<file path="config.mk">
export PLATFORM = ihp-sg13g2
export DESIGN_NAME = vmem_arbiter
export DESIGN_NICKNAME = d
export VERILOG_FILES = /design/src/rtl/vga_pkg.sv /design/src/rtl/vmem_fill_cnt.sv /design/src/rtl/vmem_arbiter.sv
export SDC_FILE = /design/constraint.sdc
export NUM_CORES = 1
export LEC_CHECK = 0
export ABC_AREA = 1
export BUFFER_PORTS_ARGS = -buffer_cell sg13g2_buf_2
export CAP_MARGIN = 25
export CORE_ASPECT_RATIO = 0.75
export CORE_MARGIN = 18
export CORE_UTILIZATION = 45
export CTS_BUF_LIST = sg13g2_buf_8
export DETAILED_ROUTE_END_ITERATION = 8
export GPL_ROUTABILITY_DRIVEN = 0
export PLACE_DENSITY = 0.81
export SLEW_MARGIN = 20
export SYNTH_ARGS = -nofsm -noshare
export SYNTH_HDL_FRONTEND = slang
export SYNTH_SLANG_ARGS = --single-unit
</file>
<file path="constraint.sdc">
create_clock -name clk -period 1.1 [get_ports clk]
set_input_delay 0.11 -clock clk [delete_from_list [all_inputs] [get_ports clk]]
set_output_delay 0.11 -clock clk [all_outputs]
set_load 0.01 [all_outputs]
</file>
<file path="src/rtl/vga_pkg.sv">
// Shared definitions for the VGA framebuffer arbiter slice.
// Holds the default screen geometry, pixel/address widths, the fill FSM state
// type and a helper that packs a {column,row} pair into a framebuffer address.
// No ports (package).
package vga_pkg;

  localparam int H_ACTIVE = 640;
  localparam int V_ACTIVE = 480;
  localparam int DATA_W   = 24;
  localparam int ADDR_W   = 19;

  typedef enum logic [0:0] {
    IDLE = 1'b0,
    FILL = 1'b1
  } fillState_e;

  // Framebuffer addresses are the column in the upper bits, row in the lower.
  function automatic logic [18:0] packAddr(input logic [9:0] h, input logic [8:0] v);
    return {h, v};
  endfunction

endpackage

</file>
<file path="src/rtl/vmem_fill_cnt.sv">
// Fill address generator for the full-screen clear.
// Walks fh across a line, then steps fv, and flags the final visible pixel.
// Ports:
//   clk, rst      - clock and synchronous active-high reset
//   clear_i       - restart the walk at (0,0)
//   advance_i     - the current pixel was written this cycle, step to the next
//   fh_o, fv_o    - current fill column / row
//   last_o        - current pixel is (H_ACTIVE-1, V_ACTIVE-1)
module vmem_fill_cnt #(
  parameter int H_ACTIVE = 640,
  parameter int V_ACTIVE = 480
) (
  input  logic       clk,
  input  logic       rst,
  input  logic       clear_i,
  input  logic       advance_i,
  output logic [9:0] fh_o,
  output logic [8:0] fv_o,
  output logic       last_o
);

  localparam logic [9:0] H_LAST = 10'(H_ACTIVE - 1);
  localparam logic [8:0] V_LAST = 9'(V_ACTIVE - 1);

  logic [9:0] fh_q, fh_d;
  logic [8:0] fv_q, fv_d;

  assign fh_o   = fh_q;
  assign fv_o   = fv_q;
  assign last_o = (fh_q == H_LAST) && (fv_q == V_LAST);

  // Counters only move when a fill write actually happened, so a stalled
  // cycle (VGA owning the port) leaves the position untouched. Stepping past
  // the last pixel wraps to (0,0); the FSM has left FILL by then.
  always_comb begin
    fh_d = fh_q;
    fv_d = fv_q;
    if (clear_i) begin
      fh_d = '0;
      fv_d = '0;
    end else if (advance_i) begin
      if (fh_q == H_LAST) begin
        fh_d = '0;
        fv_d = (fv_q == V_LAST) ? '0 : fv_q + 9'd1;
      end else begin
        fh_d = fh_q + 10'd1;
      end
    end
  end

  always_ff @(posedge clk) begin
    if (rst) begin
      fh_q <= '0;
      fv_q <= '0;
    end else begin
      fh_q <= fh_d;
      fv_q <= fv_d;
    end
  end

endmodule

</file>
<file path="src/rtl/vmem_arbiter.sv">
// Single-port framebuffer arbiter shared by the VGA scan-out, a full-screen
// fill engine and a pixel writer. Fixed priority VGA > fill > writer, with at
// most one framebuffer access per cycle.
// Ports:
//   clk, rst                    - clock, synchronous active-high reset
//   vga_req, h_addr, v_addr     - scan-out read request and pixel position
//   vga_data                    - read pixel, one cycle after the request
//   wr_valid, wr_ready          - writer handshake
//   wr_h, wr_v, wr_data         - writer pixel position and colour
//   clr_start, clr_color        - start a fill with the given colour
//   clr_busy, clr_done          - fill in progress / final pixel written
//   mem_en, mem_we, mem_addr    - framebuffer control and {h,v} address
//   mem_wdata, mem_rdata        - framebuffer write / read data
module vmem_arbiter
  import vga_pkg::fillState_e;
  import vga_pkg::IDLE;
  import vga_pkg::FILL;
  import vga_pkg::packAddr;
#(
  parameter int H_ACTIVE = vga_pkg::H_ACTIVE,
  parameter int V_ACTIVE = vga_pkg::V_ACTIVE,
  parameter int DATA_W   = vga_pkg::DATA_W,
  parameter int ADDR_W   = vga_pkg::ADDR_W
) (
  input  logic              clk,
  input  logic              rst,
  input  logic              vga_req,
  input  logic [9:0]        h_addr,
  input  logic [8:0]        v_addr,
  output logic [DATA_W-1:0] vga_data,
  input  logic              wr_valid,
  output logic              wr_ready,
  input  logic [9:0]        wr_h,
  input  logic [8:0]        wr_v,
  input  logic [DATA_W-1:0] wr_data,
  input  logic              clr_start,
  input  logic [DATA_W-1:0] clr_color,
  output logic              clr_busy,
  output logic              clr_done,
  output logic              mem_en,
  output logic              mem_we,
  output logic [ADDR_W-1:0] mem_addr,
  output logic [DATA_W-1:0] mem_wdata,
  input  logic [DATA_W-1:0] mem_rdata
);

  fillState_e        state_q, state_d;
  logic [DATA_W-1:0] fillColor_q, fillColor_d;
  logic              vgaPend_q;
  logic              done_q, done_d;

  logic              vgaGrant;
  logic              fillGrant;
  logic              wrGrant;
  logic              fillStart;
  logic [9:0]        fillH;
  logic [8:0]        fillV;
  logic              fillLast;

  // Every grant is masked by rst so nothing touches memory during reset.
  // VGA is never delayed; fill takes any cycle VGA leaves free; the writer
  // only gets idle cycles where no fill is being requested either.
  assign vgaGrant  = vga_req && !rst;
  assign fillGrant = (state_q == FILL) && !vga_req && !rst;
  assign wr_ready  = !vga_req && (state_q == IDLE) && !clr_start && !rst;
  assign wrGrant   = wr_valid && wr_ready;
  assign fillStart = (state_q == IDLE) && clr_start && !rst;

  vmem_fill_cnt #(
    .H_ACTIVE(H_ACTIVE),
    .V_ACTIVE(V_ACTIVE)
  ) u_fill_cnt (
    .clk      (clk),
    .rst      (rst),
    .clear_i  (fillStart),
    .advance_i(fillGrant),
    .fh_o     (fillH),
    .fv_o     (fillV),
    .last_o   (fillLast)
  );

  // Fill FSM: a start in IDLE latches the colour; writing the last pixel
  // returns to IDLE and raises done for one cycle. Starts in FILL are ignored.
  always_comb begin
    state_d     = state_q;
    fillColor_d = fillColor_q;
    done_d      = 1'b0;
    if (fillStart) begin
      state_d     = FILL;
      fillColor_d = clr_color;
    end else if (fillGrant && fillLast) begin
      state_d = IDLE;
      done_d  = 1'b1;
    end
  end

  always_ff @(posedge clk) begin
    if (rst) begin
      state_q     <= IDLE;
      fillColor_q <= '0;
      vgaPend_q   <= 1'b0;
      done_q      <= 1'b0;
    end else begin
      state_q     <= state_d;
      fillColor_q <= fillColor_d;
      vgaPend_q   <= vgaGrant;
      done_q      <= done_d;
    end
  end

  // Port mux: address/data are zeroed when their access is not granted.
  always_comb begin
    mem_en    = 1'b0;
    mem_we    = 1'b0;
    mem_addr  = '0;
    mem_wdata = '0;
    if (vgaGrant) begin
      mem_en   = 1'b1;
      mem_addr = ADDR_W'(packAddr(h_addr, v_addr));
    end else if (fillGrant) begin
      mem_en    = 1'b1;
      mem_we    = 1'b1;
      mem_addr  = ADDR_W'(packAddr(fillH, fillV));
      mem_wdata = fillColor_q;
    end else if (wrGrant) begin
      mem_en    = 1'b1;
      mem_we    = 1'b1;
      mem_addr  = ADDR_W'(packAddr(wr_h, wr_v));
      mem_wdata = wr_data;
    end
  end

  // Status outputs are also masked by rst, which covers the first reset
  // cycle before the registers have been cleared.
  assign vga_data = (vgaPend_q && !rst) ? mem_rdata : '0;
  assign clr_busy = (state_q == FILL) && !rst;
  assign clr_done = done_q && !rst;

endmodule

</file>
==> results.toml, run 1 <==
[timing]
period_needed_ps = 1170
finClkSkew_ps = 2.41
drv_fanout = 0
hold_ws_ps = 101
setup_viol = 25
rsz0062_at_grt = "yes"
clock.fmax_ghz = 0.853
maxSlewViolCount = 0
max_slew_margin = 0.908
worst_pin_slew_ps = 231
fin_ws_ps = -71.8
hold_viol = 0
tns_ps = -548
min_period_over_period = 1.07

[outcome]
status = "finished, violations left"
violations = "negative setup slack"

[finish]
drive_above_1_share = 0.401
layout_common_cells = "196 x buf_2, 68 x nand2_1, 63 x o21ai_1"
n_antenna_cell = 0
nets = 783
finalInstanceArea_sq_mm = 0.00798
final_common_cell = "buf_2"
area_growth_pct = 56.2
finish.utilization = 0.719
final_cells = 668

[detailed_routing]
wl_per_cell_um = 22.7
drc = 0
drt-pass1-iter-count = 4
ant_nets = 0
drt_iter0_drc = 165
vias_per_cell = 4.99
vias = 3330
drt-total-wl_um = 15200

[clock_network]
cts_root_buf = "buf_8"
cts_buffers = 9
numClockSinks = 46
cts_tree = "built"
htreeDepth = 3
cts_buffer_depth = 2
insertion_delay_ps = 170
cts_hold_buffers = 0
clk_pin_slew_ps = 30

[yosys]
synth-seq-area-share = 0.441
synth-seq-cells = 46
synth_cell_type_count = 25
syn_avg_cell_area_sq_um = 12.8
synthesis.area_sq_mm = 0.00511
syn_inst = 398
ys_warn_count = 1

[grt]
grtUsageTotal = 0.0977
grt_pass1_wl_um = 22600
globalRouteOverflowTotal = 0
grt_start_max_net_pins = 9
grt_pass1_vias = 3409
antenna_found_initial = 0

[place]
placedInstanceArea_sq_mm = 0.00734
dp_slack_ps = -2.14
hpwl_um = 12400
port_buffers = 186
dpl.cell_count = 644

[die]
pin_count = 187
die_w_um = 159
coreArea_sq_mm = 0.0111
dieArea_sq_mm = 0.0204
initial_utilization = 0.460
taps = 0
rows = 24
die_h_um = 128

[critical_path]
start_kind = "flop"
reg2reg_to = "u_fill_cnt.fv_o[7]"
crit_type = "reg -> out"
crit_required_ps = 990
r2r-start = "u_fill_cnt.fh_o[4]"
rr_worst_depth = 9
path_max_fanout = 8
r2r_setup_slack_ps = 90
cp.arrival_ps = 1060
crit_path_end_kind = "primary output"

[pwr]
irDropWorstVdd_uv = 9260
power_density_mw_per_mm2 = 489
power_mw = 3.90
p_leak_nw = 251

[hold_path]
hp-class = "in -> reg"
min_from = "clr_color[4]"
holdPathStages = 3
worst_hold_path.endpoint = "fillColor_q[4]"

[run]
cap_violations = 0
-- worst max path at each step --
| stage | end | start | cells past startpoint | slack, ps |
|---|---|---|---|---|
| final | mem_wdata[3] | state_q | 9 | -70 |
| after global routing | mem_wdata[3] | state_q | 9 | -120 |
| after CTS | mem_wdata[2] | state_q | 9 | -30 |
| after detailed placement | u_fill_cnt.fv_o[3] | rst | 8 | -2 |
| after global placement | u_fill_cnt.fv_o[5] | rst | 8 | 60 |
| after floorplan | state_q | u_fill_cnt.fh_o[3] | 7 | 170 |
-- routing by layer --
metal   vias to the layer above  track usage  wire length, um
Metal5                        -            0               10
Metal4                        2            0              289
Metal3                       55        0.166             7160
Metal2                     1470        0.235             7690
Metal1                     1803            -                -
-- cell families after synthesis --
kind of cell	count (synthesis)	synth area share
AOI/OAI and AO/OA	89	0.163
buffers and inverters	76	0.0899
and+or+nand+nor	180	0.287
other	1	0.00142
xor gates and xnor gates	6	0.0170
DFF	46	0.441
-- final cells by class --
type	count	area, sq um
timing repair buffer	233	2350
clock buffer	9	212
sequential	46	2260
inverter	57	321
fill	558	3120
clock inverter	2	10.9
multi-input combinational	275	2500
tie	46	334
-- worst max-delay path, cell delays in order, from the launching register on --
cell and delay [ps]:
dfrbpq_2 200, nor2_2 40, and2_2 110, nand2_2 70
inv_4 70, buf_16 90, buf_16 70, nand2_2 50
o21ai_1 60, buf_2 120
-- synth_stat cells --
cell type,count,area [sq um]
a21oi_1,11,99.8
a22oi_1,15,163
and2_1,1,9.07
and3_1,1,12.7
buf_1,16,116
buf_2,3,27.2
dfrbpq_1,46,2250
inv_1,54,294
inv_2,3,21.8
nand2_1,94,682
nand2_2,5,54.4
nand2b_2,1,14.5
nand3_1,9,81.6
nand3b_1,1,12.7
nor2_1,22,160
nor2_2,2,21.8
nor2b_1,27,245
nor2b_2,1,12.7
nor3_1,13,118
nor3_2,2,32.7
nor4_1,1,10.9
o21ai_1,63,572
tiehi,1,7.26
xnor2_1,4,58.1
xor2_1,2,29.0
-- power breakdown --
| group | internal [mW] | switching, mW | total [mW] |
|---|---|---|---|
| Sequential | 2.35 | 0.0127 | 2.36 |
| Combinational | 0.255 | 0.253 | 0.508 |
| Clock | 0.607 | 0.426 | 1.03 |
-- flip-flops by register name (all words and copies together) (netlist names) --
| register | count |
|---|---|
| done_q | 1 |
| fillColor_q | 24 |
| state_q | 1 |
| u_fill_cnt.fh_o | 10 |
| u_fill_cnt.fv_o | 9 |
| vgaPend_q | 1 |
-- timing repair --
item / 4_1_cts / 5_1_grt
setup buffers: 9 / 5
cloned: 0 / 0
endpoints found under the setup margin: 39 / 59
pin swaps: 3 / 6
resized for setup: 36 / 19
Note: power is estimated with default switching activity, not from simulation.
==> run 2, diff against run 1 <==
--- a/config.mk
+++ b/config.mk
@@ -14,8 +14,9 @@
 export CTS_BUF_LIST = sg13g2_buf_8
 export DETAILED_ROUTE_END_ITERATION = 8
 export GPL_ROUTABILITY_DRIVEN = 0
-export PLACE_DENSITY = 0.81
+export PLACE_DENSITY_LB_ADDON = 0.08
 export SLEW_MARGIN = 20
 export SYNTH_ARGS = -nofsm -noshare
 export SYNTH_HDL_FRONTEND = slang
+export SYNTH_HIERARCHICAL = 1
 export SYNTH_SLANG_ARGS = --single-unit
==> constraint.sdc (replaced) <==
create_clock -name clk -period 1.1 [get_ports clk]
set_input_delay 0.11 -clock clk [delete_from_list [all_inputs] [get_ports clk]]
set_output_delay 0.11 -clock clk [all_outputs]
set_load 0.05 [all_outputs]
==> run 2 against run 1 <==
Sequential share of layout area shrank 5.6 points. The flow still finishes with violations (negative setup slack). Critical path depth fell by 2. Core utilization is 4.8 points higher. Highest routed layer is now Metal4. First-iteration DRC count increased by 23%. Worst hold slack improved by 2.3 ps.
==> results.toml, run 2 <==
[critical_path]
crit_path_end_kind = "primary output"
crit_path_start = "state_q"
r2r_setup_slack_ps = -10
start_kind = "flop"
path_max_fanout = 8
cp.arrival_ps = 1050
crit_required_ps = 990
r2r-start = "u_fill_cnt/fh_o[4]"
crit_type = "reg -> out"
rr_worst_depth = 6
reg2reg_to = "u_fill_cnt/fv_o[1]"

[yosys]
synth_cell_type_count = 24
ys.flop_type = "dfrbpq_1"
synth.largest_area_cell = "dfrbpq_1"
synth_compound_area_frac = 0.0293
synth-seq-cells = 46
synthSimpleGateAreaFrac = 0.492
syn_avg_cell_area_sq_um = 12.2
yosysMostFrequentCell = "nand2_1"
synth-seq-area-share = 0.380
muxShareOfSynthArea = 0
syn_inst = 486
ys_warn_count = 4
synthesis.area_sq_mm = 0.00593
synth_xor_area_frac = 0.00245
synth_comb_area_leader = "simple AND/OR/NAND/NOR gates"
synth_top_cells_by_count = "159 x nand2_1, 52 x nor2b_1, 46 x dfrbpq_1"
synthTopCellsByArea = "dfrbpq_1 38%, nand2_1 19%, nor2b_1 7.9%"
yosysTopAreaCellShare = 0.380

[clock_network]
insertion_delay_ps = 170
cts_buffers = 9
cts_root_buf = "buf_8"
clk_pin_slew_ps = 30
htreeDepth = 3
numClockSinks = 46
cts_buffer_depth = 2
cts_tree = "built"

[grt]
globalRouteOverflowTotal = 0
grt_pass1_vias = 4091
grtUsageTotal = 0.102
grt_start_max_net_pins = 9
antenna_found_initial = 0
grt_pass1_wl_um = 26400

[outcome]
status = "finished, violations left"
violations = "negative setup slack"

[detailed_routing]
drc = 0
drt-pass1-iter-count = 4
ant_nets = 0
vias_per_cell = 5.24
drt_iter0_drc = 203
vias = 4120
drt-total-wl_um = 18600
wl_per_cell_um = 23.7

[die]
die_h_um = 135
pin_count = 187
coreArea_sq_mm = 0.0130
taps = 0
rows = 26
dieArea_sq_mm = 0.0228
initial_utilization = 0.457
die_w_um = 169

[place]
dp_slack_ps = 1.05
hpwl_um = 14700
port_buffers = 186

[finish]
final_common_cell = "buf_2"
multi_input_area_sq_mm = 0.00335
nets = 896
n_antenna_cell = 0
largest_register_ff_count = 24
area_growth_pct = 67.6
layout_common_cells = "158 x buf_2, 110 x nand2_1, 67 x buf_8"
finish.utilization = 0.767
drive_above_1_share = 0.401
regArea_sq_mm = 0.00226
fill_cells = 580
largest-register = "fillColor_q"

[pwr]
p_switching_mw = 0.962
internal_power_mw = 3.46
pwr-share-comb = 0.218
sequentialPowerShare = 0.540
p_leak_nw = 290
swShare = 0.217
irDropWorstVdd_uv = 8470
power_density_mw_per_mm2 = 445
clkPwrFrac = 0.242

[timing]
tns_ps = -132
maxSlewViolCount = 0
period_needed_ps = 1160
hold_viol = 0
worst_pin_slew_ps = 176
max_slew_margin = 0.930
finClkSkew_ps = 1.82
fin_ws_ps = -60.8
rsz0062_at_grt = "yes"
drv_fanout = 0
clock.fmax_ghz = 0.861
min_period_over_period = 1.06
setup_viol = 7

[hold_path]
hp-class = "in -> reg"
worst_hold_path.endpoint = "fillColor_q[6]"
min_from = "clr_color[6]"
holdPathStages = 3

[run]
cap_violations = 0
run 2: changes by cell type after synthesis, moves of 14 or more:
cell | previous run | this run
nor3_1 | 13 | 28
inv_1 | 54 | 38
nand3_1 | 9 | 32
nand4_1 | 0 | 43
o21ai_1 | 63 | 3
nor2b_1 | 27 | 52
nand2_1 | 94 | 159
a22oi_1 | 15 | 1
run 2: worst max-delay path by stage:
stage                                    end  slack, ps  depth (start not counted)
after floorplan           u_fill_cnt/fv_o[7]        -30                          8
after global placement           mem_addr[7]         30                          9
after detailed placement              mem_en          1                          7
after CTS                       mem_addr[11]         -3                          7
after global routing      u_fill_cnt/fv_o[3]       -110                          7
final                           mem_addr[15]        -60                          7
run 2: cell type report:
cell class | count | area share
tie cells | 46 | 0.0336
inverters | 40 | 0.0234
clock inverters | 7 | 0.00383
multi-input cells | 365 | 0.337
repair buffers | 273 | 0.354
flip-flops and latches | 46 | 0.227
clock buffers | 9 | 0.0213
run 2: power groups by stage:
stage	clock, mW	sequential, mW	combinational, mW
floorplan	0	2.39	0.407
global placement	0	2.40	0.691
detailed placement	0	2.40	0.707
CTS	1.09	2.38	0.775
global route	1.15	2.39	1.02
finish	1.07	2.39	0.964
run 2: worst max-delay path, cell delays in order (launching register included):
cell	delay, ps
dfrbpq_2	190
nor2_2	100
buf_8	110
buf_16	70
buf_16	60
nand4_1	130
nand2_1	100
buf_8	110
run 2: per-layer routing:
layer | vias to the layer above | track usage | wire length, um
Metal5 | - | 0 | 0
Metal1 | 2157 | - | -
Metal2 | 1865 | 0.243 | 9330
Metal3 | 98 | 0.173 | 8690
Metal4 | 0 | 0.00228 | 602
run 2: kinds of logic after synthesis:
group,after synthesis
compound gates,19
xor+xnor,1
buf+inv,73
flops,46
other cells,2
simple gates,345
run 2: stage by stage:
step	hold WS [ps]	power [mW]	std cells	area (sq um)
2_1_floorplan	213	2.80	530	6280
3_3_place_gp	279	3.09	758	8290
3_5_place_dp	279	3.11	758	8290
4_1_cts	90.1	4.24	779	8980
5_1_grt	92.8	4.56	786	9940
6_report	103	4.42	786	9940
run 2: timing repair:
action | in CTS | in global routing
hold buffers | 0 | 0
gates resized for setup | 69 | 132
setup buffers | 5 | 7
pin swaps | 10 | 14
endpoints found under the setup margin | 48 | 60
